`src/rtl/addsub_pkg.sv`:
```
// addsub_pkg: shared FSM state and op encoding
// for the add/sub arbiter slice.
package addsub_pkg;

  typedef enum logic [1:0] {
    IDLE,
    EXEC,
    RESP
  } state_t;

  localparam logic OP_ADD = 1'b0;
  localparam logic OP_SUB = 1'b1;

endpackage

```
`src/rtl/addsub_arbiter_if.sv`:
```
// addsub_arbiter_if: requester and response bundle.
// rsp_ovf exists only with ADDSUB_ARB_OVF_EN.
interface addsub_arbiter_if #(
  parameter int NREQ = 4,
  parameter int W    = 8
);
  localparam int IDW = $clog2(NREQ);

  logic [NREQ-1:0]   req_valid;
  logic [NREQ-1:0]   req_ready;
  logic [NREQ*W-1:0] req_a;
  logic [NREQ*W-1:0] req_b;
  logic [NREQ-1:0]   req_op;
  logic              rsp_valid;
  logic              rsp_ready;
  logic [IDW-1:0]    rsp_id;
  logic [W-1:0]      rsp_s;
`ifdef ADDSUB_ARB_OVF_EN
  logic              rsp_ovf;

  modport master (
    output req_valid, req_a, req_b, req_op,
    output rsp_ready,
    input  req_ready, rsp_valid, rsp_id,
    input  rsp_s, rsp_ovf
  );

  modport slave (
    input  req_valid, req_a, req_b, req_op,
    input  rsp_ready,
    output req_ready, rsp_valid, rsp_id,
    output rsp_s, rsp_ovf
  );
`else
  modport master (
    output req_valid, req_a, req_b, req_op,
    output rsp_ready,
    input  req_ready, rsp_valid, rsp_id,
    input  rsp_s
  );

  modport slave (
    input  req_valid, req_a, req_b, req_op,
    input  rsp_ready,
    output req_ready, rsp_valid, rsp_id,
    output rsp_s
  );
`endif

endinterface

```
`src/rtl/AddOrSub.sv`:
```
// AddOrSub: shared W-bit adder/subtractor,
// result wraps modulo 2^W.
module AddOrSub
  import addsub_pkg::*;
#(
  parameter int W = 8
) (
  input  logic [W-1:0] a,
  input  logic [W-1:0] b,
  input  logic         op,
  output logic [W-1:0] s
);

  // add or two's-complement subtract
  always_comb begin
    s = (op == OP_SUB) ? a - b : a + b;
  end

endmodule

```
`src/rtl/addsub_arbiter.sv`:
```
// addsub_arbiter: round-robin sharing of one AddOrSub.
// Macro ADDSUB_ARB_OVF_EN adds the rsp_ovf flag.
module addsub_arbiter
  import addsub_pkg::*;
#(
  parameter int NREQ = 4,
  parameter int W    = 8
) (
  input logic             clk,
  input logic             rst,
  addsub_arbiter_if.slave bus
);

  localparam int IDW = $clog2(NREQ);

  state_t         state;
  state_t         state_nxt;
  logic [IDW-1:0] ptr;
  logic [IDW-1:0] gnt;
  logic [IDW-1:0] g_q;
  logic           hs;
  logic [W-1:0]   a_q;
  logic [W-1:0]   b_q;
  logic           op_q;
  logic [W-1:0]   sum;

  function automatic logic [IDW-1:0] rr_pick(
    input logic [NREQ-1:0] v,
    input logic [IDW-1:0]  p
  );
    logic [IDW-1:0] r;
    int             k;
    r = '0;
    for (int i = NREQ - 1; i >= 0; i--) begin
      k = (int'(p) + i) % NREQ;
      if (v[IDW'(k)]) r = IDW'(k);
    end
    return r;
  endfunction

  AddOrSub #(.W(W)) u_addsub (
    .a  (a_q),
    .b  (b_q),
    .op (op_q),
    .s  (sum)
  );

  // state register
  always_ff @(posedge clk or posedge rst) begin
    if (rst) state <= IDLE;
    else     state <= state_nxt;
  end

  // next state and grant; ready never sees rsp_ready
  always_comb begin
    state_nxt     = state;
    bus.req_ready = '0;
    hs            = 1'b0;
    gnt           = rr_pick(bus.req_valid, ptr);
    unique case (state)
      IDLE: begin
        if (!rst && |bus.req_valid) begin
          bus.req_ready = NREQ'(1) << gnt;
          hs            = 1'b1;
          state_nxt     = EXEC;
        end
      end
      EXEC: state_nxt = RESP;
      RESP: if (bus.rsp_ready) state_nxt = IDLE;
      default: state_nxt = IDLE;
    endcase
  end

  // operand capture, result register, rotation pointer
  always_ff @(posedge clk or posedge rst) begin
    if (rst) begin
      a_q           <= '0;
      b_q           <= '0;
      op_q          <= OP_ADD;
      g_q           <= '0;
      ptr           <= '0;
      bus.rsp_valid <= 1'b0;
      bus.rsp_s     <= '0;
      bus.rsp_id    <= '0;
`ifdef ADDSUB_ARB_OVF_EN
      bus.rsp_ovf   <= 1'b0;
`endif
    end else begin
      if (hs) begin
        a_q  <= W'(bus.req_a >> (W * int'(gnt)));
        b_q  <= W'(bus.req_b >> (W * int'(gnt)));
        op_q <= bus.req_op[gnt];
        g_q  <= gnt;
      end
      if (state == EXEC) begin
        bus.rsp_s     <= sum;
        bus.rsp_id    <= g_q;
        bus.rsp_valid <= 1'b1;
`ifdef ADDSUB_ARB_OVF_EN
        bus.rsp_ovf <= (op_q == OP_SUB)
          ? (a_q[W-1] != b_q[W-1]) & (sum[W-1] != a_q[W-1])
          : (a_q[W-1] == b_q[W-1]) & (sum[W-1] != a_q[W-1]);
`endif
      end
      if (state == RESP && bus.rsp_ready) begin
        bus.rsp_valid <= 1'b0;
        ptr <= (int'(g_q) == NREQ - 1) ? '0 : g_q + 1'b1;
      end
    end
  end

endmodule

```
`src/flat_wrapper.sv`:
```
// flat-port wrapper written by rule: the top's interface ports become plain ports
module addsub_arbiter_flat import addsub_pkg::*;
#(
  parameter int NREQ = 4,
  parameter int W    = 8
)
  (clk, rst, bus_req_valid, bus_req_a, bus_req_b, bus_req_op, bus_rsp_ready, bus_req_ready, bus_rsp_valid, bus_rsp_id, bus_rsp_s);
  addsub_arbiter_if #(.NREQ(NREQ), .W(W)) bus_i ();
  input logic clk;
  input logic rst;
  input wire logic [$bits(bus_i.req_valid)-1:0] bus_req_valid;
  input wire logic [$bits(bus_i.req_a)-1:0] bus_req_a;
  input wire logic [$bits(bus_i.req_b)-1:0] bus_req_b;
  input wire logic [$bits(bus_i.req_op)-1:0] bus_req_op;
  input wire logic [$bits(bus_i.rsp_ready)-1:0] bus_rsp_ready;
  output wire logic [$bits(bus_i.req_ready)-1:0] bus_req_ready;
  output wire logic [$bits(bus_i.rsp_valid)-1:0] bus_rsp_valid;
  output wire logic [$bits(bus_i.rsp_id)-1:0] bus_rsp_id;
  output wire logic [$bits(bus_i.rsp_s)-1:0] bus_rsp_s;
  assign bus_i.req_valid = bus_req_valid;
  assign bus_i.req_a = bus_req_a;
  assign bus_i.req_b = bus_req_b;
  assign bus_i.req_op = bus_req_op;
  assign bus_i.rsp_ready = bus_rsp_ready;
  assign bus_req_ready = bus_i.req_ready;
  assign bus_rsp_valid = bus_i.rsp_valid;
  assign bus_rsp_id = bus_i.rsp_id;
  assign bus_rsp_s = bus_i.rsp_s;
  addsub_arbiter #(.NREQ(NREQ), .W(W)) u_core (.clk(clk), .rst(rst), .bus(bus_i));
endmodule
```
`config.mk`:
```
export PLATFORM = ihp-sg13g2
export DESIGN_NAME = addsub_arbiter_flat
export DESIGN_NICKNAME = d
export VERILOG_FILES = /design/src/rtl/addsub_pkg.sv /design/src/rtl/addsub_arbiter_if.sv /design/src/rtl/AddOrSub.sv /design/src/rtl/addsub_arbiter.sv /design/src/flat_wrapper.sv
export SDC_FILE = /design/constraint.sdc
export NUM_CORES = 1
export LEC_CHECK = 0
export ABC_AREA = 1
export BUFFER_PORTS_ARGS = -buffer_cell sg13g2_buf_4
export CELL_PAD_IN_SITES_DETAIL_PLACEMENT = 0
export CELL_PAD_IN_SITES_GLOBAL_PLACEMENT = 2
export CORE_UTILIZATION = 30
export CTS_CLUSTER_DIAMETER = 80
export DETAILED_ROUTE_END_ITERATION = 16
export GPL_ROUTABILITY_DRIVEN = 0
export GPL_TIMING_DRIVEN = 1
export PLACE_DENSITY_LB_ADDON = 0.1
export SYNTH_ARGS = -nofsm -noshare
export SYNTH_HDL_FRONTEND = slang
export SYNTH_SLANG_ARGS = --single-unit
```
`constraint.sdc`:
```
create_clock -name clk -period 3.25 [get_ports clk]
set_input_delay 0.65 -clock clk [delete_from_list [all_inputs] [get_ports clk]]
set_output_delay 0.65 -clock clk [all_outputs]
set_load 0.005 [all_outputs]
```
==> metrics.md, run 1 <==
| Metric | Value |
|---|---|
| Outcome | completed |
| Fillers | 842 |
| GRT Util Overall | 0.0590 |
| Core area | 0.0131 mm^2 |
| Drt via density | 5.41 |
| Die area | roughly 0.023 mm^2 |
| Die X-Extent | about 150 um |
| Initial drt markers | 60 |
| Wire length on Metal3 | ~4.5 mm |
| Slew Viols, Final | 0 |
| Root Buffer | buf_4 |
| Crit-path slowest cell | nor2_2 |
| GRT overflow | 0 |
| Worst hold start | u_core.bus.rsp_s[7]$_DFFE_PP0P_ |
| Synth unique cells | 28 |
| Arr. time, crit path | 1960 ps |
| Tapcell count | 0 |
| Max-Slew Margin vs Limit | 0.865 |
| Cell Chain, Critical Path | buf_4 > inv_1 > o21ai_1 > nand2_1 > or2_1 > nand3_1 > nand3_1 > nand2_2 > buf_1 > inv_2 > nor2_2 > buf_4 |
| Vias in the first global route | ~2.3k |
| Skew-Pair Late Insertion Delay | approximately 220 ps |
| Antenna violations before repair | 0 |
| Setup TNS | 0 ps |
| CP max stage delay | ~200 ps |
| Post-Syn Nets | around 360 |
| Final setup skew | about 4.7 ps |
| Unrepaired setup endpoints after global routing | false |
| Num CTS Buffers | 9 |
| Post-synth top area cell | dfrbpq_1 |
| Post-detail-place hpwl | 8.08 mm |
| H-tree lvl count | 3 |
| Routed vias | 2170 |
| Worst min-delay path category | flip-flop to flip-flop |
| Vert. Die Dim | between 150 and 200 um |
| Synth top area share | 0.415 |
| Crit path capture type | output pin |
| Hold depth | 2 |
| Worst Path Max Fanout | 8 |
| Area of the mapped netlist | 0.00402 mm^2 |
| Initial Utilization | 0.308 |
| Postcts setup bufs | 0 |
| Synthesized area per cell | 13.9 um^2 |
| Worst reg2reg startpoint | u_core.ptr[0]$_DFFE_PP0P_ |
| Buffers on Ports | 89 |
| Max-fanout violation count | 0 |
| Syn Inst Count | between 200 and 300 |
| Resize count post-CTS | 0 |
| Ratio of cells with drive above 1 in the final layout | 0.284 |
| Max Used Layer | Metal4 |
| Top post-synthesis cells by area | dfrbpq_1, nand2_1, nor2_1 |
| DR WL/cell | about 24 um |
| RR Endpoint | u_core.a_q[1]$_DFFE_PP0P_ |
| Area added between synthesis and finish | 37.0% |
| Final Net Count | approximately 470 |
| Maximum clock path buffer count | 2 |
| Hold Fails Final Rpt | 0 |
| Largest net degree at the start of global routing | 9 |
| Cells on worst reg2reg path | 16 |
| Hold endpoint | u_core.bus.rsp_s[7]$_DFFE_PP0P_ |
| Synth Register Bits | 34 |
| WS Path Type | input pin to output pin |
| TritonCTS clock tree | built |
| Sink Count | 34 |
| Final wirelength | 9.55 mm |
| # IOs | 90 |
| CTS Hold Bufs | 0 |
| Routed Antenna Nets | 0 |
| Final Setup Violations | 0 |
| First drt pass iteration count | 4 |
| Max Fclk | about 0.38 GHz |
| CP Launch Type | input pin |
| # Max-Cap Violations | 0 |
| Ant diodes | 0 |
| Synth warn | 1 |
| Clock transition at the registers of the reported paths | ~40 ps |
| Worst EP required | around 2600 ps |
| First-pass GRT wire length | 14.7 mm |
| R2r setup slk | 1390 ps |
| DR WL Metal4 | 35 um |
| Worst Tran Pin Value | approximately 340 ps |
| DRT Metal2 WL | 5.03 mm |
| Drc violations | 0 |
| Minimum clock period | 2610 ps |
| Ys flop type | dfrbpq_1 |
| Tcrit/Tclk final | 0.802 |
| Sequential cell area fraction in the yosys report | 0.415 |
| Std cell rows | 30 |
[flip-flops by register name, indices dropped and copies added (netlist names)]
signal                cells
u_core.ptr                2
u_core.g_q                2
u_core.b_q                8
u_core.bus.rsp_id         2
u_core.op_q               1
u_core.a_q                8
u_core.bus.rsp_valid      1
u_core.state              2
u_core.bus.rsp_s          8
[cells in the final DEF (no fill, tap or decap)]
cell and instances:
nor2_2 5, nand2b_1 22, or2_1 1, inv_2 1, nor3_1 1, xor2_1 4
nor2b_1 1, inv_1 26, buf_4 98, and2_1 1, a21o_1 2, a21oi_1 12
o21ai_1 26, dfrbpq_1 34, nand2_2 3, nor3_2 1, a22oi_1 20, a21oi_2 4
nor2b_2 1, nand3_1 25, buf_1 18, inv_4 1, xnor2_1 15, nor2_1 34
nand2_1 40, mux2_1 5
[cells by family (layout without fill, tap and decap cells)]
family / count (synthesis) / after routing / share of synthesized area
buffers and inverters: 32 / 144 / 0.0560
flip-flops: 34 / 34 / 0.415
AO/OA/AOI/OAI: 64 / 64 / 0.161
AND/OR/NAND/NOR: 135 / 135 / 0.278
multiplexers: 5 / 5 / 0.0226
XOR/XNOR: 19 / 19 / 0.0686
[layout make-up]
cell class              instances  area (um^2)  share of cell area
clock inverters                 6         32.7             0.00593
inverters                      22          127              0.0231
clock buffers                   9          131              0.0237
flip-flops and latches         34         1670               0.302
repair buffers                107         1420               0.258
multi-input cells             223         2130               0.386
[worst max-delay path, delay by kind of cell]
kind            cells  cell delay [ps]
simple gates        6              640
buf+inv             5              560
compound gates      1              120
[routing by layer]
metal | vias up | GRT usage
Metal1 | 1213 | -
Metal2 | 949 | 0.136
Metal3 | 8 | 0.103
Metal4 | 0 | 0
Metal5 | - | 0
[worst max path at each step]
stage	startpoint	endpoint	slack, ps	depth (start not counted)
6_report	bus_req_valid[3]	bus_req_ready[3]	640	12
5_1_grt	bus_req_valid[3]	bus_req_ready[3]	430	13
4_1_cts	bus_req_valid[3]	bus_req_ready[3]	620	12
3_5_place_dp	bus_req_valid[3]	bus_req_ready[3]	630	12
3_3_place_gp	bus_req_valid[3]	bus_req_ready[3]	670	12
2_1_floorplan	bus_req_valid[3]	bus_req_ready[0]	1140	10
[synthesized netlist by cell type, types with 2 or more instances]
cell       n
a21oi_1   12
a21oi_2    4
nand3_1   25
mux2_1     5
xnor2_1   15
inv_1     20
a22oi_1   20
nand2_1   40
a21o_1     2
nor2_1    34
xor2_1     4
o21ai_1   26
nand2b_1  22
dfrbpq_1  34
nand2_2    3
buf_1      7
nor2_2     5
[metrics by stage]
step	utilization	setup slack (ps)	instances	area [um^2]	hold WS, ps
floorplan	-	1140	289	4020	279
global placement	0.409	668	386	5340	291
detailed placement	0.409	635	386	5340	287
CTS	0.422	623	401	5510	300
global route	0.422	435	401	5510	325
finish	0.422	643	401	5510	301
Power of run 1 is left out: the tool's default activity adds up to more than one toggle a clock period on the data nets, which glitch-free logic cannot reach.
==> run 2, diff against run 1 <==
- clock period: 3.25 -> 2.5 ns (I/O delays scaled with it)
==> metrics.md, run 2 (synthesis gave the netlist of run 1 again) <==
| Metric | Value |
|---|---|
| Outcome | completed |
| Std cell rows | 30 |
| Ratio of cells with drive above 1 in the final layout | 0.281 |
| Crit path capture type | output pin |
| TritonCTS clock tree | built |
| Core area | approximately 0.013 mm^2 |
| Resize count post-CTS | 0 |
| Max-fanout violation count | 0 |
| Most frequent cells in the layout | buf_4, nand2_1, nor2_1, dfrbpq_1 |
| Initial drt markers | around 70 |
| Drt via density | ~5.4 |
| Buf/Inv on CP | 4 |
| Worst Path Max Fanout | 8 |
| Root Buffer | buf_4 |
| Setup TNS | 0 ps |
| CP top delay family | simple AND/OR/NAND/NOR gates |
| Regs by FF count | u_core.a_q x8, u_core.b_q x8, u_core.bus.rsp_s x8 |
| DR WL/cell | roughly 24 um |
| Initial Utilization | 0.308 |
| GRT overflow | 0 |
| H-tree lvl count | 3 |
| Fillers | ~850 |
| Die X-Extent | 151 um |
| Unrepaired setup endpoints after global routing | false |
| Crit-path slowest cell | dfrbpq_1 |
| First drt pass iteration count | 4 |
| Max Fclk | 0.460 GHz |
| Worst EP required | around 2000 ps |
| Routed Antenna Nets | 0 |
| CTS Hold Bufs | 0 |
| Worst min-delay path category | flip-flop to flip-flop |
| Tcrit/Tclk final | 0.869 |
| Vert. Die Dim | roughly 150 um |
| Maximum clock path buffer count | 2 |
| Routed vias | approximately 2.2k |
| CP Launch Type | flip-flop |
| WS Path Type | flip-flop to output pin |
| Vias in the first global route | between 2k and 2.5k |
| Final wirelength | roughly 10 mm |
| Clock transition at the registers of the reported paths | 40 ps |
| Final Setup Violations | 0 |
| Slew Viols, Final | 0 |
| Multi-input logic area | roughly 0.0021 mm^2 |
| Max-Slew Margin vs Limit | 0.912 |
| Die area | ~0.023 mm^2 |
| CP max stage delay | around 230 ps |
| Ant diodes | 0 |
| FF/Latch Area | 0.00167 mm^2 |
| Commonest non-fill, non-tap cell in the layout | buf_4 |
| # IOs | 90 |
| Area added between synthesis and finish | 37.9% |
| Worst Tran Pin Value | about 220 ps |
| Arr. time, crit path | 1670 ps |
| # Max-Cap Violations | 0 |
| Skew-Pair Late Insertion Delay | around 230 ps |
| Postcts setup bufs | 0 |
| Final Net Count | 477 |
| Hold Fails Final Rpt | 0 |
| Post-detail-place hpwl | 8.34 mm |
| Minimum clock period | approximately 2200 ps |
| First-pass GRT wire length | 15.1 mm |
| Antenna violations before repair | 0 |
| GRT Util Overall | 0.0604 |
| Cell Chain, Critical Path | buf_1 > nand2_1 > o21ai_1 > nor2_1 > a21oi_2 > nand3_1 > nand2_1 > inv_1 > nor2_1 > inv_1 > nor2_2 > buf_4 |
| R2r setup slk | 690 ps |
| Num CTS Buffers | 9 |
| Sink Count | 34 |
| Drc violations | 0 |
| Largest net degree at the start of global routing | 9 |
| Final setup skew | between 3 and 4 ps |
| Tapcell count | 0 |
| Buffers on Ports | 89 |
[run 2: path summary, 6_finish.rpt]
check,startpoint,to,cells past startpoint
max,u_core.ptr[0]$_DFFE_PP0P_,bus_req_ready[3],12
min,u_core.bus.rsp_s[7]$_DFFE_PP0P_,u_core.bus.rsp_s[7]$_DFFE_PP0P_,2
max reg2reg,u_core.ptr[0]$_DFFE_PP0P_,u_core.op_q$_DFFE_PP0P_,15
min reg2reg,u_core.bus.rsp_s[7]$_DFFE_PP0P_,u_core.bus.rsp_s[7]$_DFFE_PP0P_,2
max in group asynchronous,rst,u_core.a_q[0]$_DFFE_PP0P_,4
min in group asynchronous,rst,u_core.bus.rsp_valid$_DFFE_PP0P_,2
[run 2: per-layer routing]
| layer | track usage | vias to the layer above | routed length, um |
|---|---|---|---|
| Metal2 | 0.141 | 942 | 5220 |
| Metal3 | 0.104 | 9 | 4560 |
| Metal1 | - | 1227 | - |
| Metal4 | 0 | 0 | 42 |
| Metal5 | 0 | - | 0 |
[run 2: through the flow]
stage          hold WS [ps]  setup slack, ps  cells   util  area, um^2
6_report                302              328    406  0.424        5540
5_1_grt                 316             66.3    406  0.424        5540
4_1_cts                 303              288    406  0.424        5540
3_5_place_dp            292              351    391  0.412        5380
3_3_place_gp            289              381    391  0.412        5380
2_1_floorplan           279              689    289      -        4020
[run 2: worst reg2reg max path: stages (launching register included)]
cell	delay, ps
dfrbpq_1	230
buf_1	180
nor2_1	80
a21oi_2	80
nand2_1	60
o21ai_1	50
nand3_1	120
nand2_1	50
nand2_1	60
nand2_2	90
buf_1	190
buf_1	200
o21ai_1	90
nor2_1	100
nor2_1	60
a22oi_1	70
[run 2: final cells by class]
type / instances / area share
Multi-Input combinational cell: 223 / 0.384
Sequential cell: 34 / 0.300
Timing Repair Buffer: 112 / 0.263
Clock buffer: 9 / 0.0236
Inverter: 22 / 0.0229
Clock inverter: 6 / 0.00589
Power of run 2 is left out for the same reason.
==> run 3, diff against run 2 <==
- clock period: 2.5 -> 2.6 ns (I/O delays scaled with it)
==> metrics.md, run 3 (synthesis gave the netlist of run 1 again) <==
| Metric | Value |
|---|---|
| Regs by FF count | u_core.a_q x8, u_core.b_q x8, u_core.bus.rsp_s x8 |
| Num CTS Buffers | 9 |
| Unrepaired setup endpoints after global routing | false |
| Ant diodes | 0 |
| CP Launch Type | input pin |
| DR WL/cell | roughly 24 um |
| # IOs | 90 |
| Std cell rows | 30 |
| GRT overflow | 0 |
| Initial Utilization | 0.308 |
| Most frequent cells in the layout | buf_4, nand2_1, nor2_1, dfrbpq_1 |
| Skew-Pair Late Insertion Delay | ~220 ps |
| CP dominant cell by count | inv_1 |
| Vert. Die Dim | 151 um |
| GRT Util Overall | 0.0602 |
| Die area | between 0.02 and 0.025 mm^2 |
| Vias in the first global route | 2377 |
| Minimum clock period | approximately 2200 ps |
| Routed Antenna Nets | 0 |
| Tapcell count | 0 |
| Cell Chain, Critical Path | buf_4 > inv_1 > nand2_1 > o21ai_1 > nor2_1 > a21oi_2 > nand3_1 > nand2_1 > inv_1 > nor2_1 > inv_1 > nor2_2 > buf_4 |
| Worst hold start | u_core.bus.rsp_s[7]$_DFFE_PP0P_ |
| Setup TNS | 0 ps |
| Final setup skew | between 2 and 3 ps |
| Postcts setup bufs | 0 |
| R2r setup slk | slightly above 700 ps |
| First-pass GRT wire length | 14.9 mm |
| Sink Count | 34 |
| TritonCTS clock tree | built |
| Drc violations | 0 |
| Worst Path Max Fanout | 8 |
| # Max-Cap Violations | 0 |
| CP max stage delay | 210 ps |
| Final Net Count | ~480 |
| Routed vias | around 2.2k |
| Area added between synthesis and finish | 37.6% |
| Largest net degree at the start of global routing | 9 |
| Crit path capture type | output pin |
| Max-Slew Margin vs Limit | 0.885 |
| WS Path Type | input pin to output pin |
| Arr. time, crit path | roughly 1700 ps |
| Hold Fails Final Rpt | 0 |
| Post-detail-place hpwl | 8.23 mm |
| CTS Hold Bufs | 0 |
| Max-fanout violation count | 0 |
| Initial drt markers | 73 |
| Pre-CTS setup slack | roughly 360 ps |
| Buf/Inv on CP | 5 |
| Worst Tran Pin Value | roughly 290 ps |
| Maximum clock path buffer count | 2 |
| Worst Setup SP | bus_req_valid[3] |
| Worst hold slack | 303 ps |
| Final Util | 0.423 |
| Clock transition at the registers of the reported paths | ~40 ps |
| Final Setup Violations | 0 |
| H-tree lvl count | 3 |
| Max Fclk | about 0.45 GHz |
| Antenna violations before repair | 0 |
| Core area | 0.0131 mm^2 |
| Outcome | completed |
| CP top delay family | simple AND/OR/NAND/NOR gates |
| Setup ws final | approximately 360 ps |
| Fillers | between 800 and 900 |
| Root Buffer | buf_4 |
| Worst min-delay path category | flip-flop to flip-flop |
| Final wirelength | roughly 9.8 mm |
| Ratio of cells with drive above 1 in the final layout | 0.282 |
| Drt via density | between 5 and 6 |
| Tcrit/Tclk final | 0.860 |
| Buffers on Ports | 89 |
| Worst reg2reg startpoint | u_core.ptr[0]$_DFFE_PP0P_ |
| Crit-path slowest cell | nor2_2 |
| Worst EP required | 2080 ps |
| Commonest non-fill, non-tap cell in the layout | buf_4 |
| Slew Viols, Final | 0 |
| First drt pass iteration count | 4 |
| Resize count post-CTS | 0 |
| Die X-Extent | 151 um |
run 3: cell count changes in the layout (fill, tap and decap cells not counted):
cell   delta
buf_1     -2
run 3: path summary, 6_finish.rpt:
check                      cells past startpoint                                to
max reg2reg                                   14           u_core.op_q$_DFFE_PP0P_
max in group asynchronous                      4   u_core.bus.rsp_s[5]$_DFFE_PP0P_
max                                           13                  bus_req_ready[2]
min                                            2   u_core.bus.rsp_s[7]$_DFFE_PP0P_
min in group asynchronous                      2  u_core.bus.rsp_valid$_DFFE_PP0P_
min reg2reg                                    2   u_core.bus.rsp_s[7]$_DFFE_PP0P_
run 3: area by class of cell:
class / instances / area, um^2 / area share
Clock buffer: 9 / 131 / 0.0236
Clock inverter: 6 / 32.7 / 0.00591
Inverter: 22 / 127 / 0.0230
Multi-Input combinational cell: 223 / 2130 / 0.385
Sequential cell: 34 / 1670 / 0.301
Timing Repair Buffer: 110 / 1440 / 0.261
run 3: worst register-to-register path, stage by stage, from the launching register on:
cell and delay, ps:
dfrbpq_1 250, buf_1 160, nor2_1 70, a22oi_1 110, nand3_1 130, nand2_1 60, nand2_1 60, nand2_2 100
buf_1 160, buf_1 180, buf_1 200, o21ai_1 90, nor2_1 80, nor2_1 50, a22oi_1 60
run 3: metrics by stage:
step | instances | area, um^2
4_1_cts | 404 | 5530
2_1_floorplan | 289 | 4020
3_5_place_dp | 389 | 5370
6_report | 404 | 5530
3_3_place_gp | 389 | 5370
5_1_grt | 404 | 5530
run 3: routing by layer:
metal,wire (um),global-route usage,vias to the layer above
Metal1,-,-,1218
Metal2,5070,0.135,937
Metal3,4690,0.109,14
Metal4,87,0,0
Metal5,0,0,-
Power of run 3 is left out for the same reason.
